--- config.mk ---
export PLATFORM = asap7
export DESIGN_NAME = elastic_pipeline
export DESIGN_NICKNAME = d
export VERILOG_FILES = /design/src/rtl/elastic_pipeline.sv
export SDC_FILE = /design/constraint.sdc
export NUM_CORES = 1
export LEC_CHECK = 0
export BUFFER_PORTS_ARGS = -buffer_cell BUFx2_ASAP7_75t_R
export CELL_PAD_IN_SITES_DETAIL_PLACEMENT = 1
export CELL_PAD_IN_SITES_GLOBAL_PLACEMENT = 2
export CORE_MARGIN = 2.5
export CORE_UTILIZATION = 44
export CORNER = BC
export DETAILED_ROUTE_END_ITERATION = 6
export PLACE_DENSITY_LB_ADDON = 0.1
export SLEW_MARGIN = 15
export SYNTH_ARGS = -nofsm -noshare
export SYNTH_HDL_FRONTEND = slang
export SYNTH_SLANG_ARGS = --single-unit
--- constraint.sdc ---
# times in ps, capacitances in fF
create_clock -name clk -period 450 [get_ports clk]
set_clock_uncertainty 20 [all_clocks]
set_input_delay 22.5 -clock clk [delete_from_list [all_inputs] [get_ports clk]]
set_output_delay 22.5 -clock clk [all_outputs]
set_load 2 [all_outputs]
--- src/rtl/elastic_pipeline.sv ---
// elastic_pipeline
//   Chain of STAGES elastic register stages with a valid/ready handshake.
//   Each stage is a 2-entry skid buffer (main + skid). A stage's ready to
//   its upstream is the registered !skid_valid, so ready never depends
//   combinationally on downstream ready. One beat per cycle is sustained
//   under backpressure.
//
//   Optional feature: define PIPE_PARITY_EN to store an even-parity bit with
//   every entry and flag mismatches at the output. When it is undefined,
//   parity_err is tied low.
//
// Parameters
//   WIDTH      payload width (1..256)
//   STAGES     number of stages (1..8)
//   FLUSH_MASK bit i set -> stage i is cleared by flush (stage 0 = input side)
//
// Ports
//   clk, rst_n            clock, asynchronous active-low reset
//   in_valid/in_ready     upstream handshake (in_ready registered)
//   in_data               upstream payload
//   out_valid/out_ready   downstream handshake
//   out_data              downstream payload
//   flush                 synchronous flush of the masked stages
//   occupancy             registered count of valid entries
//   parity_err            one-cycle pulse after a beat with bad parity fires
module elastic_pipeline #(
  parameter int unsigned       WIDTH      = 32,
  parameter int unsigned       STAGES     = 4,
  parameter logic [STAGES-1:0] FLUSH_MASK = {STAGES{1'b1}}
) (
  input  logic                            clk,
  input  logic                            rst_n,
  input  logic                            in_valid,
  output logic                            in_ready,
  input  logic [WIDTH-1:0]                in_data,
  output logic                            out_valid,
  input  logic                            out_ready,
  output logic [WIDTH-1:0]                out_data,
  input  logic                            flush,
  output logic [$clog2(2*STAGES+1)-1:0]   occupancy,
  output logic                            parity_err
);

  localparam int unsigned OCC_W = $clog2(2*STAGES+1);

  logic [STAGES-1:0]             r_vm, r_vs, w_vm_nx, w_vs_nx;
  logic [STAGES-1:0][WIDTH-1:0]  r_dm, r_ds, w_dm_nx, w_ds_nx;
  logic [STAGES-1:0][WIDTH-1:0]  w_up_data;
  logic [STAGES-1:0]             w_up_valid, w_dn_ready, w_vout;
  logic [STAGES-1:0]             w_accept, w_fire, w_flush;
  logic [OCC_W-1:0]              r_occ, w_occ_nx;

`ifdef PIPE_PARITY_EN
  logic [STAGES-1:0]             r_pm, r_ps, w_pm_nx, w_ps_nx, w_up_par;
  logic                          r_perr;
`endif

  // Stage linkage: stage 0 faces in_*, the last stage faces out_*.
  assign w_up_valid[0]        = in_valid;
  assign w_up_data[0]         = in_data;
  assign w_dn_ready[STAGES-1] = out_ready;
`ifdef PIPE_PARITY_EN
  assign w_up_par[0]          = ^in_data;
`endif

  for (genvar g = 1; g < STAGES; g++) begin : g_link
    assign w_up_valid[g]   = w_vout[g-1];
    assign w_up_data[g]    = r_dm[g-1];
    assign w_dn_ready[g-1] = ~r_vs[g];
`ifdef PIPE_PARITY_EN
    assign w_up_par[g]     = r_pm[g-1];
`endif
  end

  assign w_flush  = {STAGES{flush}} & FLUSH_MASK;
  // A flushed stage presents nothing downstream during the flush cycle.
  assign w_vout   = r_vm & ~w_flush;
  assign w_accept = w_up_valid & ~r_vs;
  assign w_fire   = w_vout & w_dn_ready;

  always_comb begin
    w_vm_nx = r_vm;
    w_vs_nx = r_vs;
    w_dm_nx = r_dm;
    w_ds_nx = r_ds;
`ifdef PIPE_PARITY_EN
    w_pm_nx = r_pm;
    w_ps_nx = r_ps;
`endif
    for (int unsigned i = 0; i < STAGES; i++) begin
      if (w_flush[i]) begin
        // Upstream still sees its handshake complete; the beat is dropped.
        w_vm_nx[i] = 1'b0;
        w_vs_nx[i] = 1'b0;
`ifdef PIPE_PARITY_EN
        w_pm_nx[i] = 1'b0;
        w_ps_nx[i] = 1'b0;
`endif
      end else if (w_fire[i]) begin
        if (r_vs[i]) begin
          // accept cannot be high here since it requires an empty skid.
          w_dm_nx[i] = r_ds[i];
          w_vs_nx[i] = 1'b0;
`ifdef PIPE_PARITY_EN
          w_pm_nx[i] = r_ps[i];
`endif
        end else if (w_accept[i]) begin
          w_dm_nx[i] = w_up_data[i];
`ifdef PIPE_PARITY_EN
          w_pm_nx[i] = w_up_par[i];
`endif
        end else begin
          w_vm_nx[i] = 1'b0;
        end
      end else if (w_accept[i]) begin
        if (!r_vm[i]) begin
          w_vm_nx[i] = 1'b1;
          w_dm_nx[i] = w_up_data[i];
`ifdef PIPE_PARITY_EN
          w_pm_nx[i] = w_up_par[i];
`endif
        end else begin
          w_vs_nx[i] = 1'b1;
          w_ds_nx[i] = w_up_data[i];
`ifdef PIPE_PARITY_EN
          w_ps_nx[i] = w_up_par[i];
`endif
        end
      end
    end
  end

  // Count the next state so occupancy moves on the same edge as the entries.
  always_comb begin
    w_occ_nx = '0;
    for (int unsigned i = 0; i < STAGES; i++) begin
      w_occ_nx = w_occ_nx + OCC_W'(w_vm_nx[i]) + OCC_W'(w_vs_nx[i]);
    end
  end

  always_ff @(posedge clk or negedge rst_n) begin
    if (!rst_n) begin
      r_vm  <= '0;
      r_vs  <= '0;
      r_dm  <= '0;
      r_ds  <= '0;
      r_occ <= '0;
    end else begin
      r_vm  <= w_vm_nx;
      r_vs  <= w_vs_nx;
      r_dm  <= w_dm_nx;
      r_ds  <= w_ds_nx;
      r_occ <= w_occ_nx;
    end
  end

`ifdef PIPE_PARITY_EN
  always_ff @(posedge clk or negedge rst_n) begin
    if (!rst_n) begin
      r_pm   <= '0;
      r_ps   <= '0;
      r_perr <= 1'b0;
    end else begin
      r_pm   <= w_pm_nx;
      r_ps   <= w_ps_nx;
      r_perr <= w_fire[STAGES-1] & ((^r_dm[STAGES-1]) != r_pm[STAGES-1]);
    end
  end
  assign parity_err = r_perr;
`else
  assign parity_err = 1'b0;
`endif

  assign in_ready  = ~r_vs[0];
  assign out_valid = w_vout[STAGES-1];
  assign out_data  = r_dm[STAGES-1];
  assign occupancy = r_occ;

endmodule

--- asap7_excerpts/config.mk ---
# Some lines of asap7/config.mk
# A value set with ?= is a default, which the design's own settings replace.
export DONT_USE_CELLS          = *x1p*_ASAP7* *xp*_ASAP7*
export DONT_USE_CELLS          += SDF* ICG*
export PLACE_DENSITY ?= 0.60
export MIN_ROUTING_LAYER       ?= M2
export MIN_CLK_ROUTING_LAYER   ?= M4
export MAX_ROUTING_LAYER       ?= M7
--- asap7_excerpts/tech.lef ---
# Some lines of asap7/lef/asap7_tech_1x_201209.lef
LAYER M2
  TYPE ROUTING ;
  DIRECTION HORIZONTAL ;
  WIDTH 0.018 ;
  PITCH 0.045 0.036 ;
END M2
LAYER M3
  TYPE ROUTING ;
  DIRECTION VERTICAL ;
  PITCH 0.036 ;
  WIDTH 0.018 ;
END M3
LAYER M4
  TYPE ROUTING ;
  DIRECTION HORIZONTAL ;
  PITCH 0.048 ;
  WIDTH 0.024 ;
END M4
LAYER M5
  TYPE ROUTING ;
  DIRECTION VERTICAL ;
  PITCH 0.048 ;
  WIDTH 0.024 ;
END M5
LAYER M6
  TYPE ROUTING ;
  DIRECTION HORIZONTAL ;
  PITCH 0.064 ;
  WIDTH 0.032 ;
END M6
LAYER M7
  TYPE ROUTING ;
  DIRECTION VERTICAL ;
  PITCH 0.064 ;
  WIDTH 0.032 ;
  TYPE ROUTING ;
  DIRECTION VERTICAL ;
END M7
# Some lines of asap7/lef/asap7sc7p5t_28_R_1x_220121a.lef
SITE asap7sc7p5t
  CLASS CORE ;
  SIZE 0.054 BY 0.270 ;
END asap7sc7p5t
--- asap7_excerpts/setRC.tcl ---
# Some lines of asap7/setRC.tcl
# kohm/um and fF/um, for estimates until the routed wires are extracted.
set_layer_rc -layer M2 -resistance 4.62311E-02 -capacitance 1.84542E-01
set_layer_rc -layer M3 -resistance 3.63251E-02 -capacitance 1.53955E-01
set_layer_rc -layer M4 -resistance 2.03083E-02 -capacitance 1.89434E-01
set_layer_rc -layer M5 -resistance 1.93005E-02 -capacitance 1.71593E-01
set_layer_rc -layer M6 -resistance 1.18619E-02 -capacitance 1.76146E-01
set_layer_rc -layer M7 -resistance 1.25311E-02 -capacitance 1.47030E-01
set_wire_rc -signal -resistance 3.23151E-02 -capacitance 1.73323E-01
set_wire_rc -clock -resistance 5.13971E-02 -capacitance 1.44549E-01
--- asap7_excerpts/cells.lib ---
/* Excerpt of the cell library that the flow read, with its values unchanged. It holds, for a
   selection of cell families, the type with the most instances after synthesis of run 1. It also
   covers part of the worst setup path after layout of run 1. Some of that path's arcs have their
   delay table, with only the index points near the path's slews and loads. Where several tables fit
   an arc's edges, the slowest sets its delay; tables that set no delay on this path are left out.
   All files have the units and conditions of the first. Other cells, attributes and tables are
   omitted. */
/* asap7/lib/NLDM/asap7sc7p5t_AO_RVT_FF_nldm_211120.lib.gz */
library (asap7sc7p5t_AO_RVT_FF_nldm_211120) {
  delay_model : table_lookup;
  capacitive_load_unit (1,ff);
  leakage_power_unit : "1pW";
  time_unit : "1ps";
  voltage_unit : "1V";
  nom_temperature : 0;
  nom_voltage : 0.77;
  operating_conditions (PVT_0P77V_0C) {
    process : 1;
    temperature : 0;
    voltage : 0.77;
  }
  lu_table_template (delay_template_7x7_x1) {
    variable_1 : input_net_transition;
    variable_2 : total_output_net_capacitance;
  }
  cell (AO21x1_ASAP7_75t_R) {
    area : 0.08748;
    leakage_power () {
      value : 82.0151;
    }
    pin (Y) {
      direction : output;
      function : "(A1 * A2) + (B)";
      timing () {
        related_pin : "A2";
        timing_sense : positive_unate;
        timing_type : combinational;
        cell_rise (delay_template_7x7_x1) {
          index_1 ("20, 40, 80");
          index_2 ("0.72, 1.44, 2.88");
          values ( \
            "15.9433, 18.2661, 22.3658", \
            "18.6427, 20.9522, 25.113", \
            "22.2918, 24.644, 28.7704" \
          );
        }
      }
    }
    pin (A1) {
      direction : input;
      capacitance : 0.620008;
      rise_capacitance : 0.620008;
      fall_capacitance : 0.611597;
    }
    pin (A2) {
      direction : input;
      capacitance : 0.634173;
      rise_capacitance : 0.634173;
      fall_capacitance : 0.634001;
    }
    pin (B) {
      direction : input;
      capacitance : 0.634463;
      rise_capacitance : 0.626818;
      fall_capacitance : 0.634463;
    }
  }
}
/* asap7/lib/NLDM/asap7sc7p5t_INVBUF_RVT_FF_nldm_220122.lib.gz */
library (asap7sc7p5t_INVBUF_RVT_FF_nldm_211120) {
  lu_table_template (delay_template_7x7_x1) {
    variable_1 : input_net_transition;
    variable_2 : total_output_net_capacitance;
  }
  cell (BUFx2_ASAP7_75t_R) {
    area : 0.0729;
    leakage_power () {
      value : 86.9786;
    }
    pin (Y) {
      direction : output;
      function : "A";
    }
    pin (A) {
      direction : input;
      capacitance : 0.577042;
      rise_capacitance : 0.577042;
      fall_capacitance : 0.576706;
    }
  }
  cell (INVx1_ASAP7_75t_R) {
    area : 0.04374;
    pin (Y) {
      direction : output;
      function : "!A";
      timing () {
        related_pin : "A";
        timing_sense : negative_unate;
        timing_type : combinational;
        cell_fall (delay_template_7x7_x1) {
          index_1 ("20, 40");
          index_2 ("1.44, 2.88");
          values ( \
            "10.1602, 14.3589", \
            "13.0167, 18.6943" \
          );
        }
      }
    }
    pin (A) {
      direction : input;
      capacitance : 0.683716;
      rise_capacitance : 0.683678;
      fall_capacitance : 0.683716;
    }
  }
}
/* asap7/lib/NLDM/asap7sc7p5t_SIMPLE_RVT_FF_nldm_211120.lib.gz */
library (asap7sc7p5t_SIMPLE_RVT_FF_nldm_250407) {
  lu_table_template (delay_template_7x7) {
    variable_1 : input_net_transition;
    variable_2 : total_output_net_capacitance;
  }
  cell (AND4x1_ASAP7_75t_R) {
    area : 0.10206;
    cell_leakage_power : 60.849;
    leakage_power () {
      value : 60.849;
    }
    pin (Y) {
      direction : output;
      function : "(A * B * C * D)";
    }
    pin (A) {
      direction : input;
      capacitance : 0.65759;
      rise_capacitance : 0.656388;
      fall_capacitance : 0.65759;
    }
    pin (B) {
      direction : input;
      capacitance : 0.613859;
      rise_capacitance : 0.613859;
      fall_capacitance : 0.603316;
    }
    pin (C) {
      direction : input;
      capacitance : 0.612111;
      rise_capacitance : 0.612111;
      fall_capacitance : 0.600632;
    }
    pin (D) {
      direction : input;
      capacitance : 0.630056;
      rise_capacitance : 0.630056;
      fall_capacitance : 0.617848;
    }
  }
  cell (FAx1_ASAP7_75t_R) {
    area : 0.20412;
    pin (CON) {
      direction : output;
      function : "(!A * !B) + (!A * !CI) + (!B * !CI)";
    }
    pin (SN) {
      direction : output;
      function : "(A * B * !CI) + (A * !B * CI) + (!A * B * CI) + (!A * !B * !CI)";
      timing () {
        related_pin : "CON";
        timing_sense : negative_unate;
        timing_type : combinational_fall;
        when : "(A * B * !CI)";
        cell_fall (delay_template_7x7) {
          index_1 ("20, 40, 80");
          index_2 ("0.72, 1.44, 2.88");
          values ( \
            "10.9948, 13.9784, 18.8342", \
            "13.8285, 17.8343, 24.2401", \
            "17.2182, 22.5335, 31.1232" \
          );
        }
      }
    }
    pin (A) {
      direction : input;
      capacitance : 2.04328;
      rise_capacitance : 2.04328;
      fall_capacitance : 2.0414;
    }
    pin (B) {
      direction : input;
      capacitance : 2.24198;
      rise_capacitance : 2.23871;
      fall_capacitance : 2.24198;
    }
    pin (CI) {
      direction : input;
      capacitance : 1.65129;
      rise_capacitance : 1.64904;
      fall_capacitance : 1.65129;
    }
  }
  cell (NOR2x1_ASAP7_75t_R) {
    area : 0.08748;
    pin (Y) {
      direction : output;
      function : "(!A * !B)";
      timing () {
        related_pin : "B";
        timing_sense : negative_unate;
        timing_type : combinational;
        cell_fall (delay_template_7x7) {
          index_1 ("5, 10");
          index_2 ("1.44, 2.88, 5.76, 11.52");
          values ( \
            "7.58798, 11.061, 17.8188, 31.1867", \
            "9.07232, 12.5792, 19.3799, 32.7821" \
          );
        }
      }
    }
    pin (A) {
      direction : input;
      capacitance : 1.08944;
      rise_capacitance : 1.05275;
      fall_capacitance : 1.08944;
    }
    pin (B) {
      direction : input;
      capacitance : 1.10419;
      rise_capacitance : 1.10419;
      fall_capacitance : 1.10223;
    }
  }
  cell (OR3x1_ASAP7_75t_R) {
    area : 0.08748;
    pin (Y) {
      direction : output;
      function : "(A) + (B) + (C)";
      timing () {
        related_pin : "B";
        timing_sense : positive_unate;
        timing_type : combinational;
        cell_fall (delay_template_7x7) {
          index_1 ("20, 40, 80");
          index_2 ("2.88, 5.76, 11.52");
          values ( \
            "29.2927, 36.6892, 50.3726", \
            "33.0291, 40.5594, 54.3197", \
            "38.7115, 46.3394, 60.2711" \
          );
        }
      }
    }
    pin (A) {
      direction : input;
      capacitance : 0.653695;
      rise_capacitance : 0.653695;
      fall_capacitance : 0.652467;
    }
    pin (B) {
      direction : input;
      capacitance : 0.613187;
      rise_capacitance : 0.60146;
      fall_capacitance : 0.613187;
    }
    pin (C) {
      direction : input;
      capacitance : 0.646268;
      rise_capacitance : 0.633163;
      fall_capacitance : 0.646268;
    }
  }
}
/* asap7/lib/NLDM/asap7sc7p5t_SEQ_RVT_FF_nldm_220123.lib */
library (asap7sc7p5t_SEQ_RVT_FF_nldm_220123) {
  lu_table_template (delay_template_7x7) {
    variable_1 : input_net_transition;
    variable_2 : total_output_net_capacitance;
  }
  cell (DFFASRHQNx1_ASAP7_75t_R) {
    area : 0.37908;
    leakage_power () {
      value : 190.671;
    }
    pin (QN) {
      direction : output;
      function : "IQN";
      timing () {
        related_pin : "CLK";
        timing_sense : non_unate;
        timing_type : rising_edge;
        cell_rise (delay_template_7x7) {
          index_1 ("10, 20, 40");
          index_2 ("5.76, 11.52");
          values ( \
            "57.5094, 74.0094", \
            "60.2201, 76.7139", \
            "64.1477, 80.6348" \
          );
        }
      }
    }
    pin (CLK) {
      direction : input;
      capacitance : 0.503152;
      rise_capacitance : 0.503152;
      fall_capacitance : 0.502958;
    }
    pin (D) {
      direction : input;
      capacitance : 0.623429;
      rise_capacitance : 0.623429;
      fall_capacitance : 0.620511;
    }
    pin (RESETN) {
      direction : input;
      capacitance : 0.802909;
      rise_capacitance : 0.802909;
      fall_capacitance : 0.800303;
    }
    pin (SETN) {
      direction : input;
      capacitance : 1.16446;
      rise_capacitance : 1.16211;
      fall_capacitance : 1.16446;
    }
    ff (IQN,IQNN) {
      clear : "!SETN";
      clocked_on : "CLK";
      next_state : "!D";
      preset : "!RESETN";
    }
  }
}
### Word-level counts from Yosys, hierarchy flattened

Index checks and enable logic that the tools add are counted.

* logic and storage cells: 108
* bits in read-only memories: 0
* flip-flop bits (word level): 268
* RAM bits: 0
* bits in latches: 0
* output and inout port bits: 39
* memories kept: 0

* $add $sub $neg: 7
* eq/ne operators: 4
* divide/modulo/power cells: 0
* multiply operators: 0
* shift-type cells: 0
* bitwise operators: 14
* mux-type cells: 56
* magnitude comparators: 0
* reductions and logical operators: 16

Operators by type and width (count)
* 32-bit 2-to-1 mux: 20
* 1-bit 2-to-1 mux: 36
* 4-bit AND reduction: 8
* 4-bit by 1-bit adder with 4-bit output: 4
* 2-bit nonzero test: 8
* 4-bit bitwise AND: 3
* 1-bit NOT: 9
* 2-bit by 1-bit inequality test with 1-bit output, second input constant: 4
* 4-bit NOT: 2
* 3-bit by 1-bit adder with 4-bit output: 1
* 2-bit by 1-bit adder with 3-bit output: 1
* 1-bit by 1-bit adder with 2-bit output: 1

### Logic depth before layout (Yosys ltp)

Gate-level depths: netlist of run 1.

* depth after elaboration: 14
* depth in mapped cells: 14
* gate-level depth less buffers: 11

### Least setup slack after synthesis of run 1

Ideal clock, no wire load.

* kind: register to register
* from: reg r_vs[1]
* to: reg r_occ[2], in the netlist occupancy[2]
* stages on the path, launching flop included: 15
* setup time: 14.7 ps
* clock period less this slack: 400.8 ps
* setup slack: 49.2 ps
* arrival: 366.1 ps
* data required time: 415.3 ps
* cells stage by stage: DFFASRHQNx1 -> BUFx4f -> INVx2 -> BUFx2 -> BUFx2 -> OA21x2 -> NOR2x1 -> FAx1 -> INVx1 -> FAx1 -> INVx1 -> FAx1 -> OR3x1 -> FAx1 -> XNOR2x2

* word-level cells in the longest chain between the ends: 12
* elaborated cells between the ends (all ways): 24
* classes of those cells: add/sub: 7; mux: 13; bitwise: 4

RTL lines
* start: declaration: RTL line 46 `logic [STAGES-1:0] r_vm, r_vs, w_vm_nx, w_vs_nx;`
* start signal: assignment: RTL line 150 `r_vs <= w_vs_nx;`
* 4-bit NOT: RTL line 78 `assign w_accept = w_up_valid & ~r_vs;`
* 4-bit bitwise AND: RTL line 78
* 1-bit 2-to-1 mux: RTL line 107 `end else if (w_accept[i]) begin`
* 1-bit 2-to-1 mux: RTL line 100 `if (r_vs[i]) begin`
* 1-bit 2-to-1 mux *: RTL line 99 `end else if (w_fire[i]) begin`
* 1-bit 2-to-1 mux *: RTL line 91 `if (w_flush[i]) begin`
* via w_vm_nx[1]: RTL line 46
* 2-bit by 1-bit adder with 3-bit output *: RTL line 137 `w_occ_nx = w_occ_nx + OCC_W'(w_vm_nx[i]) + OCC_W'(w_vs_nx[i]);`
* 3-bit by 1-bit adder with 4-bit output *: RTL line 137
* 4-bit by 1-bit adder with 4-bit output * (4 in series): RTL line 137
* via w_occ_nx[2]: RTL line 51 `logic [OCC_W-1:0] r_occ, w_occ_nx;`
* end signal: assignment: RTL line 153 `r_occ <= w_occ_nx;`
* end: declaration: RTL line 51

Mark *: on every way through the listed nets, which the timed path passes. The rest lies on a longest branch.
A chain may end at the register's enable or synchronous reset.

### Final worst setup path of run 1

Same ends and word-level chain as after synthesis.

### The excerpt's cells in the synthesized netlist of run 1

Instances and area
* DFFASRHQNx1: count 268, total area 101.593 µm²
* AO21x1: count 202, total area 17.671 µm²
* BUFx2: count 111, total area 8.092 µm²
* AND4x1: count 100, total area 10.206 µm²
* INVx1: count 76, total area 3.324 µm²
* NOR2x1: count 40, total area 3.499 µm²
* FAx1: count 4, total area 0.816 µm²
* OR3x1: count 1, total area 0.087 µm²
* other types (25): count 509, total area 55.754 µm²
* all cells: count 1311, total area 201.044 µm²

### Cell delays on the worst setup path of the routed design of run 1

Extracted parasitics: loads include the wires, and delays are computed at the effective capacitance, not at the whole load.

* kind: register to register
* clock arrival at the launching flip-flop: 64.2 ps

Arcs
* DFFASRHQNx1: arc CLK -> QN, transitions rise -> rise, input wire delay 0.0 ps, input slew 13.4 ps, fanout 9, load 8.25 fF, arc delay 65.1 ps
* AO21x1: arc A2 -> Y, transitions rise -> rise, input wire delay 1.0 ps, input slew 60.0 ps, fanout 1, load 0.77 fF, arc delay 20.6 ps
* OA21x2: arc B -> Y, transitions rise -> rise, input wire delay 0.1 ps, input slew 9.0 ps, fanout 1, load 1.14 fF, arc delay 16.4 ps
* NOR2x1: arc B -> Y, transitions rise -> fall, input wire delay 0.1 ps, input slew 7.9 ps, fanout 2, load 3.07 fF, arc delay 12.2 ps
* FAx1: arc B -> CON, transitions fall -> rise, input wire delay 0.3 ps, input slew 22.0 ps, fanout 2, load 1.77 fF, arc delay 25.5 ps
* FAx1: arc CON -> SN, transitions rise -> fall, input wire delay 0.0 ps, input slew 36.7 ps, fanout 1, load 0.75 fF, arc delay 13.5 ps
* INVx1: arc A -> Y, transitions fall -> rise, input wire delay 0.1 ps, input slew 22.1 ps, fanout 1, load 1.71 fF, arc delay 12.8 ps
* FAx1: arc CI -> CON, transitions rise -> fall, input wire delay 0.1 ps, input slew 16.0 ps, fanout 2, load 1.85 fF, arc delay 19.0 ps
* FAx1: arc CON -> SN, transitions fall -> rise, input wire delay 0.0 ps, input slew 29.0 ps, fanout 1, load 0.85 fF, arc delay 15.2 ps
* INVx1: arc A -> Y, transitions rise -> fall, input wire delay 0.1 ps, input slew 27.9 ps, fanout 1, load 1.80 fF, arc delay 12.4 ps
* FAx1: arc CI -> CON, transitions fall -> rise, input wire delay 0.2 ps, input slew 15.8 ps, fanout 2, load 3.84 fF, arc delay 33.1 ps
* FAx1: arc CON -> SN, transitions rise -> fall, input wire delay 0.0 ps, input slew 58.5 ps, fanout 2, load 1.88 fF, arc delay 22.2 ps
* OR3x1: arc B -> Y, transitions fall -> fall, input wire delay 0.1 ps, input slew 41.2 ps, fanout 2, load 3.64 fF, arc delay 35.0 ps
* FAx1: arc A -> CON, transitions fall -> rise, input wire delay 0.2 ps, input slew 24.2 ps, fanout 1, load 1.25 fF, arc delay 21.5 ps
* XNOR2x2: arc A -> Y, transitions rise -> rise, input wire delay 0.1 ps, input slew 36.0 ps, fanout 1, load 0.71 fF, arc delay 25.1 ps

* arrival: 416.3 ps
* data required time: 482.5 ps
* setup slack: 66.2 ps

==> impl_metrics.env, run 1 <==
export IMPL_run_status="complete, no violations"
export IMPL_finalPower_mw=2.36
export IMPL_synth_most_common_cell="DFFASRHQNx1"
export IMPL_finalMaxSlewViolations=0
export IMPL_clkPwrFrac_pct=29.6
export IMPL_regArea_um2=102
export IMPL_syn_inst=1311
export IMPL_setup_tns_ps=0
export IMPL_cts_tree="done"
export IMPL_layout_cells_non_filler=1876
export IMPL_synth_top_area_share_pct=50.5
export IMPL_yosysWarnings=1
export IMPL_track_usage_pct=7.18
export IMPL_clock_sinks=268
export IMPL_drt_m2_wl_um=1780
export IMPL_start_util_pct=44.8
export IMPL_seqPwrFrac_pct=46.7
export IMPL_grt_pass1_vias=12700
export IMPL_critPathKind="reg2reg"
export IMPL_antenna_cells=0
export IMPL_ant_nets=0
export IMPL_vias=13400
export IMPL_clk_latency_ps=67
export IMPL_yosys_top_cells_area="DFFASRHQNx1 (51%), AOI21x1 (9.4%), AO21x1 (8.8%)"
export IMPL_relSlewSlack_pct=19.5
export IMPL_grt_max_degree=95
export IMPL_core_area_um2=449
export IMPL_wl_per_cell_um=2.24
export IMPL_ys_ff_latch=268
export IMPL_drc_errors=0
export IMPL_hold_viol=0
export IMPL_m3WireLength_um=2070
export IMPL_grt_pass1_wl_um=6880
export IMPL_drt_pre_antenna_iters=4
export IMPL_placed_cell_area_um2=211
export IMPL_synthTopCellsByCount="DFFASRHQNx1 (268), AO21x1 (202), AOI21x1 (162), BUFx2 (111), AND4x1 (100)"
export IMPL_die_w_um=26.4
export IMPL_io_pins=76
export IMPL_dr_wl_m4_um=289
export IMPL_clockBufferDepth=3
export IMPL_finalNetCount=1753
export IMPL_rows=78
export IMPL_tightest_slew_ps=258
export IMPL_use_m2_pct=17.6
export IMPL_fillers=2990
export IMPL_wl_um=4210
export IMPL_area_delta_synth_final_pct=14.6
export IMPL_ys_types=33
export IMPL_final_design_area_no_fill_um2=230
export IMPL_syn_avg_cell_area_um2=0.153
export IMPL_dieArea_um2=696
export IMPL_cap_violations=0
export IMPL_overflow=0
export IMPL_grt_busiest_layer="M2"
export IMPL_min_period_ps=384
export IMPL_p_int_mw=1.64
export IMPL_final_period_utilization_pct=85.3
export IMPL_synth_async_reset_ratio_pct=100
export IMPL_switching_share_pct=30.4
export IMPL_place_inst=1672
export IMPL_grt_use_m4_pct=1.74
export IMPL_rsz0062_at_grt="no"
export IMPL_via_per_inst=7.14
export IMPL_synth_top_area_cell="DFFASRHQNx1"
export IMPL_cts_inserted_buffers=16
export IMPL_synth_flop_cell="DFFASRHQNx1"
export IMPL_power_density_nw_per_um2=10200
export IMPL_finalWeightedCongestion=0.527
export IMPL_startpoint_type="flop"
export IMPL_hold_path_class="in2async"
export IMPL_switchingPower_mw=0.717
export IMPL_crit_arrival_ps=416
export IMPL_gr_usage_m3_pct=14.5
export IMPL_netlist_area_um2=201
export IMPL_dp_hpwl_um=2630
export IMPL_required_ps=483
export IMPL_ir_drop_mv=5.42
export IMPL_postCtsSetupBuffers=0
export IMPL_max_freq_mhz=2610
export IMPL_setup_viol=0
export IMPL_hold_buffers=177
export IMPL_htree_levels=1
export IMPL_yosysSeqAreaShare_pct=50.5
export IMPL_multi_input_area_um2=81.5
export IMPL_end_kind="flop"
export IMPL_io_buffers=74
export IMPL_clk_pin_slew_ps=13
export IMPL_leakage_nw=116
export IMPL_root_buffer="BUFx8"
export IMPL_cp_max_fo=9
export IMPL_drive_gt1_share_pct=28.3
export IMPL_fp_dieH_um=26.4
export IMPL_comb_power_share_pct=23.7
export IMPL_drt_iter0_drc=329
==> cells in the final DEF, fill, tap and decap left out <==
cell         count
AND3x1           3
INVx1           76
INVx5            1
AO21x1         202
BUFx3           23
BUFx2          251
OR2x2            3
OR4x1            4
BUFx6f           4
NOR2x2           2
FAx1             4
NAND2x1          6
INVx2            3
OA21x2          35
AO221x1          1
OR3x1            1
OAI21x1         64
INVx3            3
BUFx5            1
AND4x1          99
OR5x1           33
BUFx12           3
NOR3x1           1
DFFASRHQNx1    268
BUFx16f         14
NOR2x1          40
OR4x2            1
TIELOx1          1
TIEHIx1        268
AOI21x1        162
AOI211x1         1
AND2x2          96
NAND2x2          1
AND4x2           1
XNOR2x2          3
OA211x2         35
INVx4            1
BUFx8            5
==> worst max-delay path: stages, from the launching register on <==
cell,delay (ps)
DFFASRHQNx1,65
AO21x1,21
OA21x2,16
NOR2x1,12
FAx1,39
INVx1,13
FAx1,34
INVx1,12
FAx1,55
OR3x1,35
FAx1,22
XNOR2x2,25
==> metrics by stage <==
stage | worst slack, ps | util [%] | hold slack [ps]
3_5_place_dp | 63.7 | 47.0 | 18.7
5_1_grt | 53.6 | 51.3 | 5.02
6_report | 66.2 | 51.3 | 9.06
3_3_place_gp | 67.2 | 47.0 | 18.2
4_1_cts | 65.1 | 51.3 | 0.451
2_1_floorplan | 49.2 | - | -14.4
==> layout make-up <==
class,count,area share [%]
flip-flops and latches,268,44.1
clock buffers,22,2.59
multi-input cells,798,35.4
well taps,156,1.97
inverters,80,1.55
clock inverters,4,0.146
tie cells,269,5.11
repair buffers,279,9.16
==> cell families (layout without fill, tap and decap cells) <==
logic type | after synthesis | count (layout) | synth area share (%)
adders and majority gates | 4 | 4 | 0.406
xor gates and xnor gates | 3 | 3 | 0.239
DFF | 268 | 268 | 50.5
AOI/OAI and AO/OA | 500 | 500 | 25.9
and+or+nand+nor | 291 | 291 | 14.0
other | 2 | 269 | 0.0435
buffers and inverters | 243 | 385 | 8.88
==> power groups by stage <==
stage	Combinational, mW	Sequential [mW]	Clock, mW
floorplan	0.468	1.10	0
global placement	0.523	1.12	0
finish	0.561	1.10	0.698
CTS	0.566	1.10	0.711
global route	0.598	1.11	0.737
detailed placement	0.527	1.12	0
==> state kept, by name, summed over array words and instances, names as in the netlist <==
register,cells
r_ds,128
occupancy,4
r_vm,4
r_dm,96
r_vs,4
out_data,32
==> path summary, 6_finish.rpt <==
| path | from | endpoint | depth (start not counted) | slack [ps] |
|---|---|---|---|---|
| setup / recovery | r_vs[1] | occupancy[2] | 11 | 66 |
| hold / removal | rst_n | out_data[4] | 6 | 9 |
| setup reg to reg | r_vs[1] | occupancy[2] | 11 | 66 |
| hold reg to reg | r_ds[61] | r_ds[61] | 1 | 19 |
| max in group asynchronous | rst_n | r_ds[2] | 6 | 321 |
| min in group clk | in_data[25] | r_ds[25] | 7 | 10 |
==> routing by layer <==
layer	up-vias	share of wire, %
M6	0	0
M2	7777	42
M7	-	0
M5	0	1.5
M1	5071	-
M3	493	49
M4	51	6.9
No activity file was read; power rests on OpenSTA's default activity.
==> inputs of run 2 (changes only) <==
Settings changed: CELL_PAD_IN_SITES_GLOBAL_PLACEMENT 2 to 1, CORE_UTILIZATION 44 to 45.
==> impl_metrics.env, run 2 (same netlist as run 1, synthesis figures left out) <==
export IMPL_startpoint_type="flop"
export IMPL_clock_sinks=268
export IMPL_tightest_slew_ps=205
export IMPL_cts_tree="done"
export IMPL_io_pins=76
export IMPL_grt_pass1_wl_um=7100
export IMPL_relSlewSlack_pct=35.9
export IMPL_finalWeightedCongestion=0.533
export IMPL_crit_start="r_vs[1]"
export IMPL_clk_pin_slew_ps=12
export IMPL_regMostFlops="r_ds"
export IMPL_required_ps=489
export IMPL_hold_viol=0
export IMPL_crit_arrival_ps=433
export IMPL_setup_tns_ps=0
export IMPL_die_w_um=26.1
export IMPL_finalPower_mw=2.47
export IMPL_power_density_nw_per_um2=10500
export IMPL_fp_dieH_um=26.1
export IMPL_clkPwrFrac_pct=32.3
export IMPL_ir_drop_mv=4.22
export IMPL_core_area_um2=438
export IMPL_wl_per_cell_um=2.27
export IMPL_antenna_cells=0
export IMPL_critPathKind="reg2reg"
export IMPL_vias=14000
export IMPL_htree_levels=2
export IMPL_grt_max_degree=78
export IMPL_finalNetCount=1800
export IMPL_cp_cell_sequence="INVx2 > BUFx3 > AO21x1 > AND3x1 > FAx1 > INVx1 > FAx1 > OR3x1 > FAx1 > XNOR2x2"
export IMPL_comb_power_share_pct=23.1
export IMPL_crit_path_frequent_cell="FAx1"
export IMPL_rsz0062_at_grt="no"
export IMPL_clk_latency_ps=72
export IMPL_max_freq_mhz=2540
export IMPL_grt_pass1_vias=13000
export IMPL_min_period_ps=394
export IMPL_ant_nets=0
export IMPL_r2r_start="r_vs[1]"
export IMPL_dieArea_um2=683
export IMPL_seqPwrFrac_pct=44.7
export IMPL_drive_gt1_share_pct=30.6
export IMPL_clockBufferDepth=3
export IMPL_hold_path_class="in2async"
export IMPL_regArea_um2=102
export IMPL_root_buffer="BUFx4"
export IMPL_cp_max_fo=68
export IMPL_drc_errors=0
export IMPL_switchingPower_mw=0.723
export IMPL_area_delta_synth_final_pct=16.8
export IMPL_switching_share_pct=29.2
export IMPL_wl_um=4400
export IMPL_final_period_utilization_pct=87.6
export IMPL_overflow=0
export IMPL_multi_input_area_um2=81.5
export IMPL_layout_common_cells="BUFx2 (286), DFFASRHQNx1 (268), TIEHIx1 (268)"
export IMPL_critPathMaxStageDelay_ps=65
export IMPL_layout_commonest_cell="BUFx2"
export IMPL_cap_violations=0
export IMPL_p_int_mw=1.75
export IMPL_track_usage_pct=7.71
export IMPL_fillers=3014
export IMPL_r2r_slack_ps=56
export IMPL_via_per_inst=7.22
export IMPL_dp_hpwl_um=2640
export IMPL_end_kind="flop"
export IMPL_start_util_pct=45.9
export IMPL_leakage_nw=119
export IMPL_largest_reg_flops=128
export IMPL_io_buffers=74
export IMPL_finalMaxSlewViolations=0
export IMPL_setup_viol=0
export IMPL_run_status="complete, no violations"
export IMPL_drt_pre_antenna_iters=4
export IMPL_rows=77
export IMPL_cp_num_buf_inv=3
export IMPL_drt_iter0_drc=225
export IMPL_cpLargestDelayFamily="adder cells"
export IMPL_cpMaxStageDelayCell="DFFASRHQNx1"
export IMPL_cts_inserted_buffers=34
-- run 2: cell types whose count changed in the layout (fill, tap and decap cells not counted), sizes merged --
cell  delta
BUF     +62
INV      -3
-- run 2: cell type report --
class	instances	area share (%)
Sequential cell	268	43.3
Inverter	80	1.52
Clock inverter	1	0.0435
Clock buffer	55	3.64
Tie cell	269	5.01
Tap cell	154	1.91
Timing Repair Buffer	308	9.91
Multi-Input combinational cell	798	34.7
-- run 2: path summary, 6_finish.rpt --
path,to,cells after the start
setup / recovery,occupancy[2],10
hold reg to reg,r_ds[57],1
hold / removal,out_data[17],6
setup reg to reg,occupancy[2],10
min in group clk,r_ds[14],7
max in group asynchronous,r_ds[100],6
-- run 2: worst min-delay path, delay by kind of cell --
family / cells / cell delay, ps
buffers and inverters: 6 / 93
-- run 2: power by group through the flow --
stage	Sequential, mW	Combinational [mW]	Clock [mW]
2_1_floorplan	1.10	0.468	0
3_3_place_gp	1.12	0.522	0
3_5_place_dp	1.12	0.526	0
4_1_cts	1.11	0.571	0.810
5_1_grt	1.12	0.604	0.839
6_report	1.10	0.570	0.798
-- run 2: repair_timing --
item	CTS	global route
endpoints found under the hold margin	163	0
setup buffers	0	0
hold buffers	207	0
-- run 2: per-stage QoR --
step / hold slack [ps] / utilization (%) / cells / worst slack (ps) / instance area [µm²]
2_1_floorplan: -14.4 / - / 1578 / 49.2 / 213
5_1_grt: 2.04 / 53.6 / 1933 / 36.2 / 235
6_report: 2.84 / 53.6 / 1933 / 55.6 / 235
4_1_cts: 0.146 / 53.6 / 1933 / 49.1 / 235
3_5_place_dp: 18.7 / 48.2 / 1670 / 51.0 / 211
3_3_place_gp: 18.2 / 48.2 / 1670 / 59.5 / 211
-- run 2: metal layers --
| layer | wire, µm | GRT usage (%) | part of all wire [%] |
|---|---|---|---|
| M6 | 0 | 0 | 0 |
| M2 | 1870 | 19.1 | 42 |
| M7 | 0 | 0 | 0 |
| M3 | 2100 | 15.0 | 48 |
| M4 | 338 | 2.05 | 7.7 |
| M5 | 97 | 1.60 | 2.2 |
==> inputs of run 3 (changes only) <==
Settings changed: BUFFER_PORTS_ARGS -buffer_cell BUFx2_ASAP7_75t_R to not set, DONT_BUFFER_PORTS set to 1.
==> impl_metrics.env, run 3 (same netlist as run 1, synthesis figures left out) <==
export IMPL_critPathKind="reg2reg"
export IMPL_drc_errors=0
export IMPL_pre_cts_slack_ps=65.6
export IMPL_finalMaxSlewViolations=0
export IMPL_grt_busiest_layer="M2"
export IMPL_clkPwrFrac_pct=31.1
export IMPL_switchingPower_mw=0.713
export IMPL_htree_levels=2
export IMPL_end_kind="flop"
export IMPL_tightest_slew_ps=283
export IMPL_overflow=0
export IMPL_required_ps=490
export IMPL_max_freq_mhz=2540
export IMPL_cts_inserted_buffers=34
export IMPL_grt_max_degree=211
export IMPL_setup_ws_ps=57.0
export IMPL_area_delta_synth_final_pct=17.1
export IMPL_setup_tns_ps=0
export IMPL_power_density_nw_per_um2=10100
export IMPL_setup_viol=0
export IMPL_rows=77
export IMPL_drt_iter0_drc=350
export IMPL_relSlewSlack_pct=11.6
export IMPL_place_inst=1589
export IMPL_cap_violations=0
export IMPL_drt_m2_wl_um=1870
export IMPL_cp_endpoint="occupancy[2]"
export IMPL_crit_arrival_ps=433
export IMPL_vias=14300
export IMPL_clockBufferDepth=3
export IMPL_ir_drop_mv=3.84
export IMPL_wl_um=4580
export IMPL_clock_sinks=268
export IMPL_dieArea_um2=683
export IMPL_final_period_utilization_pct=87.3
export IMPL_cts_tree="done"
export IMPL_crit_start="r_vs[1]"
export IMPL_fin_util_pct=53.8
export IMPL_antenna_cells=0
export IMPL_start_util_pct=45.9
export IMPL_clk_pin_slew_ps=12
export IMPL_regMostFlops="r_ds"
export IMPL_core_area_um2=438
export IMPL_grt_use_m4_pct=2.35
export IMPL_postCtsSetupBuffers=0
export IMPL_hold_viol=0
export IMPL_via_per_inst=7.34
export IMPL_dr_wl_m4_um=423
export IMPL_gr_usage_m3_pct=15.6
export IMPL_grt_pass1_vias=13300
export IMPL_io_buffers=0
export IMPL_startpoint_type="flop"
export IMPL_largest_reg_flops=128
export IMPL_r2r_start="r_vs[1]"
export IMPL_r2r_slack_ps=57
export IMPL_finalPower_mw=2.39
export IMPL_rsz0062_at_grt="no"
export IMPL_reg2reg_depth=11
export IMPL_r2r_end="occupancy[2]"
export IMPL_min_period_ps=393
export IMPL_track_usage_pct=7.99
export IMPL_drive_gt1_share_pct=31.1
export IMPL_cts_resized=0
export IMPL_switching_share_pct=29.8
export IMPL_drt_pre_antenna_iters=4
export IMPL_p_int_mw=1.67
export IMPL_layout_commonest_cell="BUFx2"
export IMPL_leakage_nw=119
export IMPL_finalWeightedCongestion=0.528
export IMPL_die_w_um=26.1
export IMPL_clk_latency_ps=72
export IMPL_use_m2_pct=19.7
export IMPL_ant_nets=0
export IMPL_placed_cell_area_um2=205
export IMPL_io_pins=76
export IMPL_root_buffer="BUFx4"
export IMPL_seqPwrFrac_pct=46.4
export IMPL_wl_per_cell_um=2.36
export IMPL_cp_max_fo=9
export IMPL_hold_path_class="in2reg"
export IMPL_run_status="complete, no violations"
export IMPL_finalNetCount=1815
export IMPL_comb_power_share_pct=22.5
export IMPL_hold_worst_slack_ps=2.09
export IMPL_layout_cells_non_filler=1944
export IMPL_dp_hpwl_um=2520
export IMPL_hold_depth=5
export IMPL_fp_dieH_um=26.1
export IMPL_grt_pass1_wl_um=7300
export IMPL_layout_common_cells="BUFx2 (310), DFFASRHQNx1 (268), TIEHIx1 (268)"
export IMPL_fillers=3013
export IMPL_m3WireLength_um=2200
export IMPL_final_design_area_no_fill_um2=235
[run 3: metal layers]
metal,vias up,share of wire [%]
M1,5203,-
M2,8196,41
M3,782,48
M4,94,9.2
M5,0,2.1
M6,0,0
M7,-,0
[run 3: critical path, stage by stage, from the launching register on]
cell         delay, ps
DFFASRHQNx1         65
AO21x1              21
OA21x2              16
NOR2x1              12
FAx1                45
INVx1               14
FAx1                36
INVx1               13
FAx1                56
OR3x1               35
FAx1                21
XNOR2x2             25
[run 3: worst min-delay path by stage]
stage,start,endpoint,slack (ps)
floorplan,rst_n,occupancy[0],-14
global placement,rst_n,r_ds[98],-7
detailed placement,rst_n,out_data[23],-7
CTS,in_data[11],r_ds[11],0.1
global route,flush,out_data[10],0.4
finish,flush,out_data[4],2
[run 3: layout make-up]
| cell class | instances | area (µm²) | share of cell area (%) |
|---|---|---|---|
| clock buffer | 50 | 7.63 | 3.24 |
| sequential | 268 | 102 | 43.2 |
| tap | 154 | 4.49 | 1.91 |
| tie | 269 | 11.8 | 5.00 |
| multi-input combinational | 798 | 81.5 | 34.6 |
| clock inverter | 2 | 0.160 | 0.0681 |
| timing repair buffer | 323 | 24.6 | 10.5 |
| inverter | 80 | 3.57 | 1.52 |
[run 3: power groups by stage]
| stage | Sequential [mW] | Combinational (mW) | Clock, mW |
|---|---|---|---|
| 2_1_floorplan | 1.10 | 0.468 | 0 |
| 3_3_place_gp | 1.12 | 0.459 | 0 |
| 3_5_place_dp | 1.12 | 0.462 | 0 |
| 4_1_cts | 1.11 | 0.534 | 0.755 |
| 5_1_grt | 1.12 | 0.570 | 0.785 |
| 6_report | 1.11 | 0.538 | 0.742 |
[run 3: repair_timing]
item / CTS / global route
setup endpoints to repair: 0 / 0
hold buffers: 302 / 0
hold endpoints to repair: 489 / 0
